<file path="src/rtl/pwm_ramp_sequencer_if.sv">
// pwm_ramp_sequencer_if
//   Target-duty request channel between control logic and the ramp sequencer.
//   A request moves on the rising clock edge where I_valid and O_ready are both high.
// Signals
//   I_valid   1  target-duty request valid (driven by the master)
//   I_target  8  requested duty, 0..255 (driven by the master)
//   O_ready   1  sequencer can accept a request this cycle (driven by the slave)
// Modports
//   master : control logic side
//   slave  : pwm_ramp_sequencer side
interface pwm_ramp_sequencer_if;
  logic       I_valid;
  logic [7:0] I_target;
  logic       O_ready;

  modport master (
    output I_valid,
    output I_target,
    input  O_ready
  );

  modport slave (
    input  I_valid,
    input  I_target,
    output O_ready
  );
endinterface

</file>
<file path="src/rtl/pwm_ramp_sequencer.sv">
// pwm_ramp_sequencer
//   Duty-cycle sequencer in front of the 8-bit PWM generator. It accepts a target
//   duty over the request channel, slews O_duty toward it by STEP once every
//   TICK_CYCLES clocks, holds it there, and gates the generator enable.
//   Optional feature macro: PWM_RAMP_SOFTSTOP_EN. When defined, dropping I_en
//   while running ramps the duty down to 0 before the generator is disabled.
//   When undefined, dropping I_en disables the generator on the next edge.
// Parameters
//   TICK_CYCLES  clocks per ramp step (>= 1)
//   STEP         duty change per tick, 1..100
//   DUTY_MAX     upper duty limit; larger targets are clamped to it
// Ports
//   I_clk     in   1   system clock
//   I_rst     in   1   synchronous reset, active high
//   I_en      in   1   channel enable, active high
//   req       if       request channel (slave modport): I_valid, I_target, O_ready
//   O_duty    out  8   duty to the PWM generator, never above DUTY_MAX
//   O_en      out  1   enable to the PWM generator
//   O_busy    out  1   high while ramping or soft-stopping
//   O_done    out  1   one-cycle pulse when O_duty reaches the accepted target
module pwm_ramp_sequencer #(
  parameter int unsigned TICK_CYCLES = 1_000_000,
  parameter logic [7:0]  STEP        = 8'd1,
  parameter logic [7:0]  DUTY_MAX    = 8'd100
) (
  input  logic                   I_clk,
  input  logic                   I_rst,
  input  logic                   I_en,
  pwm_ramp_sequencer_if.slave    req,
  output logic [7:0]             O_duty,
  output logic                   O_en,
  output logic                   O_busy,
  output logic                   O_done
);

  localparam int unsigned    CNT_W    = (TICK_CYCLES > 1) ? $clog2(TICK_CYCLES) : 1;
  localparam logic [CNT_W-1:0] CNT_LAST = CNT_W'(TICK_CYCLES - 1);

`ifdef PWM_RAMP_SOFTSTOP_EN
  typedef enum logic [1:0] {
    ST_IDLE,
    ST_RAMP,
    ST_HOLD,
    ST_STOP
  } state_t;
`else
  typedef enum logic [1:0] {
    ST_IDLE,
    ST_RAMP,
    ST_HOLD
  } state_t;
`endif

  state_t           state_q, state_d;
  logic [7:0]       duty_q, duty_d;
  logic [7:0]       target_q, target_d;
  logic [CNT_W-1:0] cnt_q, cnt_d;
  logic             en_q, en_d;
  logic             busy_q, busy_d;
  logic             done_q, done_d;

  logic             ready;
  logic             accept;
  logic             tick_done;
  logic [7:0]       target_clamped;
  logic [7:0]       ramp_duty;
`ifdef PWM_RAMP_SOFTSTOP_EN
  logic [7:0]       stop_duty;
`endif

  // Moves cur one STEP toward tgt. The distance is checked before the add or
  // subtract, so the result lands exactly on tgt instead of overshooting it,
  // and an 8-bit wrap can never happen.
  function automatic logic [7:0] step_toward(input logic [7:0] cur, input logic [7:0] tgt);
    logic [7:0] diff;
    logic [7:0] res;
    if (cur < tgt) begin
      diff = tgt - cur;
      res  = (diff <= STEP) ? tgt : (cur + STEP);
    end else begin
      diff = cur - tgt;
      res  = (diff <= STEP) ? tgt : (cur - STEP);
    end
    return res;
  endfunction

  // Requests are taken only while the channel is enabled and the sequencer is
  // settled (IDLE or HOLD). Because I_en is part of ready, a request that arrives
  // on the same cycle I_en drops is never accepted.
  assign ready          = I_en & ((state_q == ST_IDLE) | (state_q == ST_HOLD));
  assign req.O_ready    = ready;
  assign accept         = req.I_valid & ready;
  assign target_clamped = (req.I_target > DUTY_MAX) ? DUTY_MAX : req.I_target;
  assign tick_done      = (cnt_q == CNT_LAST);
  assign ramp_duty      = step_toward(duty_q, target_q);
`ifdef PWM_RAMP_SOFTSTOP_EN
  assign stop_duty      = step_toward(duty_q, 8'd0);
`endif

  // Next-state and next-output logic. Every output is computed here as the
  // value it will hold after the next edge, so the register block below can
  // just load them and all outputs stay registered.
  // An accepted target equal to the present duty goes straight to HOLD with a
  // done pulse; any other target starts a ramp with a freshly cleared counter.
  // Losing I_en while running either parks everything at once or, with the
  // soft-stop build, hands over to STOP which ramps the duty down to 0 first.
  always_comb begin
    state_d  = state_q;
    duty_d   = duty_q;
    target_d = target_q;
    cnt_d    = cnt_q;
    en_d     = en_q;
    done_d   = 1'b0;

    case (state_q)
      ST_IDLE: begin
        duty_d = 8'd0;
        en_d   = 1'b0;
        cnt_d  = '0;
        if (accept) begin
          target_d = target_clamped;
          en_d     = 1'b1;
          if (target_clamped == duty_q) begin
            state_d = ST_HOLD;
            done_d  = 1'b1;
          end else begin
            state_d = ST_RAMP;
          end
        end
      end

      ST_RAMP, ST_HOLD: begin
        if (!I_en) begin
          cnt_d = '0;
`ifdef PWM_RAMP_SOFTSTOP_EN
          if (duty_q == 8'd0) begin
            state_d = ST_IDLE;
            en_d    = 1'b0;
          end else begin
            state_d = ST_STOP;
            en_d    = 1'b1;
          end
`else
          state_d = ST_IDLE;
          duty_d  = 8'd0;
          en_d    = 1'b0;
`endif
        end else if (state_q == ST_HOLD) begin
          en_d = 1'b1;
          if (accept) begin
            target_d = target_clamped;
            cnt_d    = '0;
            if (target_clamped == duty_q) begin
              done_d = 1'b1;
            end else begin
              state_d = ST_RAMP;
            end
          end
        end else begin
          en_d = 1'b1;
          if (tick_done) begin
            cnt_d  = '0;
            duty_d = ramp_duty;
            if (ramp_duty == target_q) begin
              state_d = ST_HOLD;
              done_d  = 1'b1;
            end
          end else begin
            cnt_d = cnt_q + 1'b1;
          end
        end
      end

`ifdef PWM_RAMP_SOFTSTOP_EN
      ST_STOP: begin
        en_d = 1'b1;
        if (tick_done) begin
          cnt_d  = '0;
          duty_d = stop_duty;
          if (stop_duty == 8'd0) begin
            state_d = ST_IDLE;
            en_d    = 1'b0;
          end
        end else begin
          cnt_d = cnt_q + 1'b1;
        end
      end
`endif

      default: begin
        state_d  = ST_IDLE;
        duty_d   = 8'd0;
        en_d     = 1'b0;
        cnt_d    = '0;
      end
    endcase

`ifdef PWM_RAMP_SOFTSTOP_EN
    busy_d = (state_d == ST_RAMP) | (state_d == ST_STOP);
`else
    busy_d = (state_d == ST_RAMP);
`endif
  end

  // State and output registers. Reset is synchronous and may arrive at any
  // time, including in the middle of a ramp; it returns the block to a quiet
  // IDLE with the latched target and tick counter cleared.
  always_ff @(posedge I_clk) begin
    if (I_rst) begin
      state_q  <= ST_IDLE;
      duty_q   <= 8'd0;
      target_q <= 8'd0;
      cnt_q    <= '0;
      en_q     <= 1'b0;
      busy_q   <= 1'b0;
      done_q   <= 1'b0;
    end else begin
      state_q  <= state_d;
      duty_q   <= duty_d;
      target_q <= target_d;
      cnt_q    <= cnt_d;
      en_q     <= en_d;
      busy_q   <= busy_d;
      done_q   <= done_d;
    end
  end

  assign O_duty = duty_q;
  assign O_en   = en_q;
  assign O_busy = busy_q;
  assign O_done = done_q;

endmodule

</file>
<file path="src/flat_wrapper.sv">
// flat-port wrapper written by rule: the top's interface ports become plain ports
module pwm_ramp_sequencer_flat 
#(
  parameter int unsigned TICK_CYCLES = 1_000_000,
  parameter logic [7:0]  STEP        = 8'd1,
  parameter logic [7:0]  DUTY_MAX    = 8'd100
)
  (I_clk, I_rst, I_en, O_duty, O_en, O_busy, O_done, req_I_valid, req_I_target, req_O_ready);
  pwm_ramp_sequencer_if req_i ();
  input  logic I_clk;
  input  logic I_rst;
  input  logic I_en;
  output logic [7:0] O_duty;
  output logic O_en;
  output logic O_busy;
  output logic O_done;
  input wire logic [$bits(req_i.I_valid)-1:0] req_I_valid;
  input wire logic [$bits(req_i.I_target)-1:0] req_I_target;
  output wire logic [$bits(req_i.O_ready)-1:0] req_O_ready;
  assign req_i.I_valid = req_I_valid;
  assign req_i.I_target = req_I_target;
  assign req_O_ready = req_i.O_ready;
  pwm_ramp_sequencer #(.TICK_CYCLES(TICK_CYCLES), .STEP(STEP), .DUTY_MAX(DUTY_MAX)) u_core (.I_clk(I_clk), .I_rst(I_rst), .I_en(I_en), .req(req_i), .O_duty(O_duty), .O_en(O_en), .O_busy(O_busy), .O_done(O_done));
endmodule
</file>
<file path="config.mk">
export PLATFORM = asap7
export DESIGN_NAME = pwm_ramp_sequencer_flat
export DESIGN_NICKNAME = d
export VERILOG_FILES = /design/src/rtl/pwm_ramp_sequencer_if.sv /design/src/rtl/pwm_ramp_sequencer.sv /design/src/flat_wrapper.sv
export SDC_FILE = /design/constraint.sdc
export NUM_CORES = 1
export LEC_CHECK = 0
export BUFFER_PORTS_ARGS = -buffer_cell BUFx2_ASAP7_75t_R
export CAP_MARGIN = 15
export CORE_MARGIN = 1.5
export CORE_UTILIZATION = 45
export CORNER = TC
export DETAILED_ROUTE_END_ITERATION = 8
export GPL_ROUTABILITY_DRIVEN = 0
export GPL_TIMING_DRIVEN = 0
export HOLD_SLACK_MARGIN = 10.0
export PLACE_DENSITY = 0.64
export SYNTH_ARGS = -nofsm -noshare
export SYNTH_HDL_FRONTEND = slang
export SYNTH_SLANG_ARGS = --single-unit
export TNS_END_PERCENT = 20
</file>
<file path="constraint.sdc">
# times in ps, capacitances in fF
create_clock -name I_clk -period 920 [get_ports I_clk]
set_input_delay 138 -clock I_clk [delete_from_list [all_inputs] [get_ports I_clk]]
set_output_delay 138 -clock I_clk [all_outputs]
set_load 0.5 [all_outputs]
</file>
==> qor.yml, run 1 <==
status:
  outcome: "finished clean"
floorplan:
  fp.dieH_um: 14.0
  start_util_pct: 46.2
  die-area_um2: 197
  ioPinCount: 24
  die_x_um: 14.0
  design.core.area_um2: 118
  num_rows: 40
clock_network:
  cts_tree: "built"
  postCtsSetupRepairBufs: 0
  clock_latency_ps: 60
  clock_path_buffers: 2
  cts_made_buffers: 5
  clk_pin_slew_ps: 28
  cts_resized: 0
  hold_buffers: 0
  clkSinkCount: 39
  htree_levels: 2
  root_buffer: "BUFx4"
detailed_routing:
  drcViolationCount: 0
  via_per_inst: 7.44
  drt_first_pass_iters: 4
  wl_m2_um: 523
  vias: 4198
  wl_m4_um: 81
  wl_m3_um: 612
  routed_wl_um: 1240
  ant_nets: 0
  routedWlPerCell_um: 2.19
  drt_iter0_markers: 90
yosys:
  seq_area_frac_synth_pct: 20.8
  postSynthCellCount: 453
  syn-num-nets: 467
  synth_fa_ha_area_share_pct: 1.47
  synth_compound_area_share_pct: 34.4
  synth_seq_cells: 39
  synth.distinct_cells: 42
  synth_warnings: 1
  synth_area_um2: 54.7
  synth-async-reset-ratio_pct: 0
  synthXorXnorAreaFrac_pct: 8.53
  avgSynthCellArea_um2: 0.121
  synth_top_cell_by_area: "DFFHQNx1"
  synth-simple-area-share_pct: 26.7
  synth_comb_area_leader: "compound AO/OA/AOI/OAI gates"
  synth.area.top_cells: "DFFHQNx1 (21%), AO21x1 (7.8%), XNOR2x2 (6.7%), NAND2x1 (5.8%), OA211x2 (5.8%)"
  synth-main-ff-cell: "DFFHQNx1"
  yosysTopAreaCellShare_pct: 20.8
sta:
  period_needed_ps: 515
  setup_viol: 0
  period_share_pct: 56.0
  maxSlewHeadroom_pct: 63.5
  worst_slack_ps: 405
  fin_tns_setup_ps: 0
  slew_violations: 0
  worstMarginPinSlew_ps: 117
  clock_skew_ps: 5.09
  hold_viol_final: 0
  fmax_ghz: 1.94
  rsz0062_at_grt: "no"
finish:
  post-route-util_pct: 50.3
  fin_nets: 497
  seq_area_um2: 11.4
  insertedDiodeCount: 0
  area_growth_pct: 8.96
  final_common_cell: "AO21x1"
  nFillCells: 685
  drive_gt1_share_pct: 39.5
  instances_no_fill: 564
  most-common-layout-cells: "AO21x1 (49), INVx1 (39), DFFHQNx1 (39)"
  multi_input_area_um2: 38.9
power:
  finalPower_w: 0.000129
  ir_drop_uv: 1080
  p_leak_nw: 57.9
  power_density_nw_per_um2: 2170
grt:
  globalRouteTotalUtil_pct: 7.63
  grt-busiest-layer: "M2"
  use_m2_pct: 18.0
  m4_usage_pct: 1.53
  grt_max_degree: 14
  grtUsagem3_pct: 15.7
  grt_pass1_wl_um: 1940
  gr-total-overflow: 0
  grt_pass1_vias: 3905
setup_path:
  cp-end-kind: "flop"
  cp.required_ps: 970
  cp-start-kind: "flop"
  worstSetupPathType: "reg2reg"
  arrival_ps: 565
  worstPathMaxFanout: 10
placed_design:
  hpwl_um: 956
  dp_slack_ps: 406
  placed_cells: 556
  port_buffers: 23
job:
  maxCapViolations: 0
worst_hold_path:
  min_path_type: "reg2reg"
sequential cells by signal, summed over array words and instances, names as in the netlist:
signal           cells
u_core.O_duty        8
u_core.state_q       1
u_core.target_q      7
u_core.O_en          1
u_core.cnt_q        20
u_core.O_done        1
u_core.O_busy        1
stage by stage:
| step | instance area [µm²] | hold slack [ps] |
|---|---|---|
| after CTS | 59.6 | 59.0 |
| after global routing | 59.6 | 60.4 |
| after floorplan | 54.7 | 56.4 |
| final | 59.6 | 57.9 |
| after detailed placement | 58.7 | 57.8 |
| after global placement | 58.7 | 58.8 |
cells in the mapped netlist, types with 2 or more instances:
cell / n
INVx2: 4
AND2x2: 27
NOR2x1: 14
NAND2x1: 36
BUFx6f: 7
OA211x2: 27
OA31x2: 3
BUFx3: 4
FAx1: 2
OR2x2: 9
AO22x1: 2
BUFx2: 10
XOR2x2: 5
XNOR2x2: 23
AOI211x1: 6
OR4x1: 7
MAJx2: 3
DFFHQNx1: 39
INVx4: 3
AOI21x1: 14
OR5x1: 4
AO31x2: 10
INVx1: 39
AO32x1: 3
AND3x1: 18
AO21x1: 49
AO221x1: 6
OAI21x1: 6
AO211x2: 3
OAI22x1: 2
OA21x2: 18
NOR3x1: 4
OR3x1: 27
AND4x1: 10
AOI221x1: 2
metal layers:
metal | share of wire [%] | vias up
M1 | - | 1677
M2 | 42 | 2341
M3 | 49 | 164
M4 | 6.5 | 16
M5 | 1.6 | 0
M6 | 0 | 0
M7 | 0 | -
cell families after synthesis:
logic type | count (synthesis)
buffers and inverters | 68
AND/OR/NAND/NOR | 159
AO/OA/AOI/OAI | 153
adder cells (fa/ha/maj) | 5
flip-flops | 39
XOR/XNOR | 29
critical path: stages (launching register included):
cell and delay [ps]:
DFFHQNx1 59, BUFx6f 27, INVx4 11, NAND2x1 21, FAx1 32, MAJx2 43, AND3x1 21, OR4x1 45
AOI211x1 59, AND4x1 51, OR5x1 30, AND4x1 41, AND4x1 39, OA21x2 25
path summary, 6_finish.rpt:
kind | from | endpoint | slack, ps | cells after the start
setup / recovery | u_core.O_duty[0]$_SDFFE_PP0P_ | u_core.state_q[1]$_SDFF_PP0_ | 405 | 13
hold / removal | u_core.cnt_q[18]$_SDFFE_PP0P_ | u_core.cnt_q[18]$_SDFFE_PP0P_ | 58 | 1
setup reg to reg | u_core.O_duty[0]$_SDFFE_PP0P_ | u_core.state_q[1]$_SDFF_PP0_ | 405 | 13
hold reg to reg | u_core.cnt_q[18]$_SDFFE_PP0P_ | u_core.cnt_q[18]$_SDFFE_PP0P_ | 58 | 1
power by group:
group | total (W) | leakage (nW) | internal (W) | switching, W
combinational | 0.0000422 | 48.2 | 0.0000194 | 0.0000228
sequential | 0.0000517 | 8.58 | 0.0000507 | 0.000000978
clock | 0.0000351 | 1.11 | 0.0000155 | 0.0000195
total | 0.000129 | 57.9 | 0.0000857 | 0.0000433
layout make-up:
class	count	area share, %
inverter	47	3.87
clock buffer	6	1.20
buffer	21	3.52
tap	80	3.91
multi-input combinational	346	65.3
sequential	39	19.1
timing repair buffer	23	2.81
clock inverter	2	0.294
Power figures use the tool's default switching activity.
==> run 2: changes to the inputs <==
- clock period: 920 -> 520 ps (I/O delays scaled with it)
==> run 2 against run 1 <==
Net effect: power is 80% higher; worst setup slack worse by 380 ps; cell count is 0.89% higher; global-route usage stayed put; worst hold slack worse by 15 ps; critical path type unchanged.
==> qor.yml, run 2 (synthesis gave the netlist of run 1 again) <==
status:
  outcome: "finished clean"
worst_hold_path:
  min_path_type: "in2reg"
  whs_path_depth: 2  # +1
job:
  maxCapViolations: 0  # unchanged
setup_path:
  cp-start-kind: "flop"
  arrival_ps: 542  # -22 ps
  r2r_cells: 14  # +1
  worstSetupPathType: "reg2reg"
  cp.required_ps: 570  # -400 ps
  cp-end-kind: "flop"
  worstPathMaxFanout: 10  # unchanged
clock_network:
  clkSinkCount: 39  # unchanged
  cts_resized: 0  # unchanged
  clk_pin_slew_ps: 25  # -3 ps
  clock_path_buffers: 2  # unchanged
  cts_tree: "built"
  root_buffer: "BUFx4"
  htree_levels: 2  # unchanged
  clock_latency_ps: 60  # about the same
  cts_made_buffers: 5  # unchanged
sta:
  setup_viol: 0  # unchanged
  worstMarginPinSlew_ps: 117  # -0.0177 ps
  hold_viol_final: 0  # unchanged
  rsz0062_at_grt: "no"
  fin_hold_ws_ps: 42.7  # -15.2 ps
  clock_skew_ps: 4.99  # -0.102 ps
  fmax_ghz: 2.03  # +4.6%
  fin_tns_setup_ps: 0  # unchanged
  slew_violations: 0  # unchanged
  maxSlewHeadroom_pct: 63.5  # about the same
  period_needed_ps: 492  # -22.7 ps
  period_share_pct: 94.7  # +39 points
finish:
  insertedDiodeCount: 0  # unchanged
  instances_no_fill: 569  # +0.89%
  largest-register: "u_core.cnt_q"
  largest_register_ffs: 20  # unchanged
  final_common_cell: "AO21x1"
  drive_gt1_share_pct: 40.1  # +0.62 points
  area_growth_pct: 9.86
  fin_nets: 502  # +1.0%
  most-common-layout-cells: "AO21x1 (49), INVx1 (39), DFFHQNx1 (39)"
floorplan:
  design.core.area_um2: 118  # unchanged
  die-area_um2: 197  # unchanged
  die_x_um: 14.0  # unchanged
  start_util_pct: 46.2  # unchanged
  fp.dieH_um: 14.0  # unchanged
  num_rows: 40  # unchanged
  ioPinCount: 24  # unchanged
power:
  power_density_nw_per_um2: 3860  # +78%
  ir_drop_uv: 1920  # +77%
  p_leak_nw: 58.5  # +1.1%
grt:
  globalRouteTotalUtil_pct: 7.63  # unchanged
  gr-total-overflow: 0  # unchanged
  grt_pass1_vias: 3905  # unchanged
  grt_pass1_wl_um: 1940  # unchanged
  grt_max_degree: 14  # unchanged
detailed_routing:
  routed_wl_um: 1250  # +0.89%
  routedWlPerCell_um: 2.19  # about the same
  via_per_inst: 7.50  # +0.75%
  drt_first_pass_iters: 4  # unchanged
  drcViolationCount: 0  # unchanged
  ant_nets: 0  # unchanged
  drt_iter0_markers: 93  # +3.3%
  vias: 4267  # +1.6%
placed_design:
  hpwl_um: 956  # unchanged
  port_buffers: 23  # unchanged
  placed_cells: 556  # unchanged
## run 2: cell types whose count changed in the layout (fill, tap and decap cells not counted), sizes merged
| cell | before | now |
|---|---|---|
| BUF | 50 | 55 |
## run 2: path summary, 6_finish.rpt
path,from,slack (ps),to
hold reg to reg,u_core.cnt_q[18]$_SDFFE_PP0P_,58,u_core.cnt_q[18]$_SDFFE_PP0P_
setup / recovery,u_core.O_duty[0]$_SDFFE_PP0P_,28,u_core.state_q[1]$_SDFF_PP0_
setup reg to reg,u_core.O_duty[0]$_SDFFE_PP0P_,28,u_core.state_q[1]$_SDFF_PP0_
hold / removal,I_en,43,u_core.O_en$_SDFF_PP0_
## run 2: stage by stage
stage                     setup WS [ps]  utilization, %  total power, W  instance area (µm²)
final                              27.5            50.8        0.000232                 60.1
after global routing               13.5            50.8        0.000238                 60.1
after CTS                          6.34            50.3        0.000229                 59.6
after detailed placement           5.51            49.6        0.000170                 58.7
after global placement             7.71            49.6        0.000169                 58.7
after floorplan                    57.6               -        0.000158                 54.7
## run 2: critical path, stage by stage (launching register included)
cell and delay (ps):
DFFHQNx1 59, BUFx6f 27, INVx4 11, NAND2x1 21
FAx1 32, MAJx2 43, AND3x1 21, OR4x1 45
AOI211x1 21, BUFx6f 24, AND4x1 40, OR5x1 29
AND4x1 40, AND4x1 39, OA21x2 25
## run 2: layout make-up
type                            count  area [µm²]
Fill cell                         692        58.3
Multi-Input combinational cell    346        38.9
Sequential cell                    39        11.4
Tap cell                           80        2.33
Inverter                           47        2.30
Timing Repair Buffer               28        2.17
Buffer                             21        2.10
Clock buffer                        6       0.714
Clock inverter                      2       0.175
## run 2: timing repair
item,in CTS,in global routing
hold buffers,0,0
setup buffers,0,5
setup endpoints to repair,0,2
## run 2: per-layer routing
| metal | up-vias | wire length [µm] | GRT usage (%) |
|---|---|---|---|
| M1 | 1687 | - | - |
| M2 | 2371 | 518 | 18.0 |
| M3 | 191 | 616 | 15.7 |
| M4 | 18 | 92 | 1.53 |
| M5 | 0 | 20 | 1.63 |
| M6 | 0 | 0 | 0 |
| M7 | - | 0 | 0 |
## run 2: power by group
| group | internal [W] | switching (W) | leakage [nW] |
|---|---|---|---|
| clock network | 0.0000275 | 0.0000348 | 1.11 |
| registers | 0.0000898 | 0.00000174 | 8.58 |
| logic | 0.0000370 | 0.0000410 | 48.8 |
==> run 3: changes to the inputs <==
- PLACE_DENSITY: 0.64 -> unset
==> run 3 against run 2 <==
Net effect: register-to-register slack improved by 4 ps; routed wire length decreased by 0.32%; largest power group unchanged; largest cell class unchanged; worst hold slack got worse by 1.3 ps; sequential share of layout area about the same; highest routed layer unchanged.
==> qor.yml, run 3 (synthesis gave the netlist of run 1 again) <==
setup_path:
  cp.required_ps: 570  # about the same
  worst-path-buf-inv: 3  # unchanged
  cp_slowest_cell: "DFFHQNx1"
  path_cells: "BUFx6f -> INVx4 -> NAND2x1 -> FAx1 -> MAJx2 -> AND3x1 -> OR4x1 -> AOI211x1 -> BUFx6f -> AND4x1 -> OR5x1 -> AND4x1 -> AND4x1 -> OA21x2"
  crit_end: "u_core.state_q[1]$_SDFF_PP0_"
  r2r_end: "u_core.state_q[1]$_SDFF_PP0_"
  path_common_cell: "AND4x1"
  r2r_start: "u_core.O_duty[0]$_SDFFE_PP0P_"
  cp-start-kind: "flop"
  crit_cells: 14  # unchanged
  critPathLaunch: "u_core.O_duty[0]$_SDFFE_PP0P_"
  slowest_delay_ps: 60  # about the same
  ff2ff_setup_slack_ps: 31  # +4 ps
  worstSetupPathType: "reg2reg"
  r2r_cells: 14  # unchanged
  cp-end-kind: "flop"
  worstPathMaxFanout: 10  # unchanged
  crit_family: "simple AND/OR/NAND/NOR gates"
  arrival_ps: 538  # -4 ps
floorplan:
  start_util_pct: 46.2  # unchanged
  die-area_um2: 197  # unchanged
  ioPinCount: 24  # unchanged
  num_rows: 40  # unchanged
  fp.dieH_um: 14.0  # unchanged
  design.core.area_um2: 118  # unchanged
  die_x_um: 14.0  # unchanged
grt:
  grt_max_degree: 13  # -1
  globalRouteTotalUtil_pct: 7.73  # +0.098 points
  grt_pass1_wl_um: 1960  # +0.93%
  grt_pass1_vias: 3887  # -0.46%
  gr-total-overflow: 0  # unchanged
sta:
  clock_skew_ps: 3.55  # -1.44 ps
  slew_violations: 0  # unchanged
  fin_tns_setup_ps: 0  # unchanged
  maxSlewHeadroom_pct: 62.7  # -0.82 points
  hold_viol_final: 0  # unchanged
  worstMarginPinSlew_ps: 119  # +2.64 ps
  setup_viol: 0  # unchanged
  fin_hold_ws_ps: 41.4  # -1.25 ps
  period_share_pct: 93.9  # -0.76 points
  fmax_ghz: 2.05  # +0.81%
  rsz0062_at_grt: "no"
  period_needed_ps: 489  # -3.95 ps
power:
  clockPowerShare_pct: 26.6  # -0.3 points
  combinationalPowerShare_pct: 33.8  # about the same
  seqPwrFrac_pct: 39.6  # about the same
  p_sw_share_pct: 32.3  # -1.1 points
  ir_drop_uv: 1800  # -6.1%
  p_leak_nw: 58.5  # about the same
  finalPower_w: 0.000231  # -0.24%
  internal_power_w: 0.000157  # +1.5%
  power_density_nw_per_um2: 3850  # -0.26%
  power.switching_w: 0.0000748  # -3.6%
finish:
  fin_nets: 502  # unchanged
  largest-register: "u_core.cnt_q"
  largest_register_ffs: 20  # unchanged
  final_common_cell: "AO21x1"
  insertedDiodeCount: 0  # unchanged
  post-route-cell-area_um2: 60.1  # about the same
  instances_no_fill: 569  # unchanged
  area_growth_pct: 9.89  # about the same
  most-common-layout-cells: "AO21x1 (49), INVx1 (39), DFFHQNx1 (39)"
  drive_gt1_share_pct: 40.1  # unchanged
detailed_routing:
  via_per_inst: 7.52  # +0.30%
  ant_nets: 0  # unchanged
  drt_first_pass_iters: 4  # unchanged
  routed_wl_um: 1240  # -0.32%
  drcViolationCount: 0  # unchanged
  routedWlPerCell_um: 2.19  # -0.32%
  vias: 4280  # +0.30%
  drt_iter0_markers: 172  # +85%
worst_hold_path:
  min_path_type: "in2reg"
placed_design:
  port_buffers: 23  # unchanged
  hpwl_um: 965  # +0.95%
  placed_cells: 556  # unchanged
  placed_area_um2: 58.7  # unchanged
clock_network:
  root_buffer: "BUFx4"
  htree_levels: 2  # unchanged
  clock_path_buffers: 2  # unchanged
  clk_pin_slew_ps: 25  # about the same
  clock_latency_ps: 58  # -3 ps
  cts_tree: "built"
  cts_made_buffers: 5  # unchanged
  cts_resized: 0  # unchanged
  clkSinkCount: 39  # unchanged
status:
  outcome: "finished clean"
job:
  maxCapViolations: 0  # unchanged
==> run 3: changes by cell type in the layout (fill, tap and decap cells not counted) <==
cell	before	now
BUFx4f	0	1
INVx5	2	1
==> run 3: through the flow <==
stage / utilization, % / worst slack, ps
2_1_floorplan: - / 57.6
3_3_place_gp: 49.6 / 7.62
3_5_place_dp: 49.6 / 7.53
4_1_cts: 50.3 / 9.32
5_1_grt: 50.8 / 13.8
6_report: 50.8 / 31.5
==> run 3: power groups by stage <==
| stage | clock network, W | logic, W | registers (W) |
|---|---|---|---|
| floorplan | 0 | 0.0000633 | 0.0000950 |
| global placement | 0 | 0.0000737 | 0.0000954 |
| detailed placement | 0 | 0.0000742 | 0.0000954 |
| CTS | 0.0000630 | 0.0000745 | 0.0000916 |
| global route | 0.0000661 | 0.0000812 | 0.0000916 |
| finish | 0.0000616 | 0.0000781 | 0.0000916 |
==> run 3: timing repair <==
item,in CTS,in global routing
setup buffers,0,5
endpoints found under the setup margin,0,2
hold buffers,0,0
==> run 3: layout make-up <==
cell class / instances / area [µm²]
Clock buffer: 7 / 0.831
Timing Repair Buffer: 28 / 2.17
Inverter: 47 / 2.30
Sequential cell: 39 / 11.4
Clock inverter: 1 / 0.0729
Buffer: 21 / 2.10
Tap cell: 80 / 2.33
Multi-Input combinational cell: 346 / 38.9
Fill cell: 658 / 58.3
==> run 3: worst min path at each step <==
stage / cells after the start / slack, ps / startpoint / end
2_1_floorplan: 1 / 56 / u_core.cnt_q[18]$_SDFFE_PP0P_ / u_core.cnt_q[18]$_SDFFE_PP0P_
3_3_place_gp: 1 / 59 / u_core.cnt_q[18]$_SDFFE_PP0P_ / u_core.cnt_q[18]$_SDFFE_PP0P_
3_5_place_dp: 1 / 58 / u_core.cnt_q[18]$_SDFFE_PP0P_ / u_core.cnt_q[18]$_SDFFE_PP0P_
4_1_cts: 2 / 40 / I_en / u_core.O_en$_SDFF_PP0_
5_1_grt: 2 / 39 / I_en / u_core.O_en$_SDFF_PP0_
6_report: 2 / 41 / I_en / u_core.O_en$_SDFF_PP0_
==> run 3: metal layers <==
metal / routed length, µm / track usage [%] / share of wire (%) / up-vias
M4: 86 / 1.91 / 6.9 / 16
M5: 16 / 1.28 / 1.3 / 0
M3: 579 / 14.9 / 47 / 215
M2: 561 / 19.4 / 45 / 2360
M1: - / - / - / 1689
M6: 0 / 0 / 0 / 0
M7: 0 / 0 / 0 / -
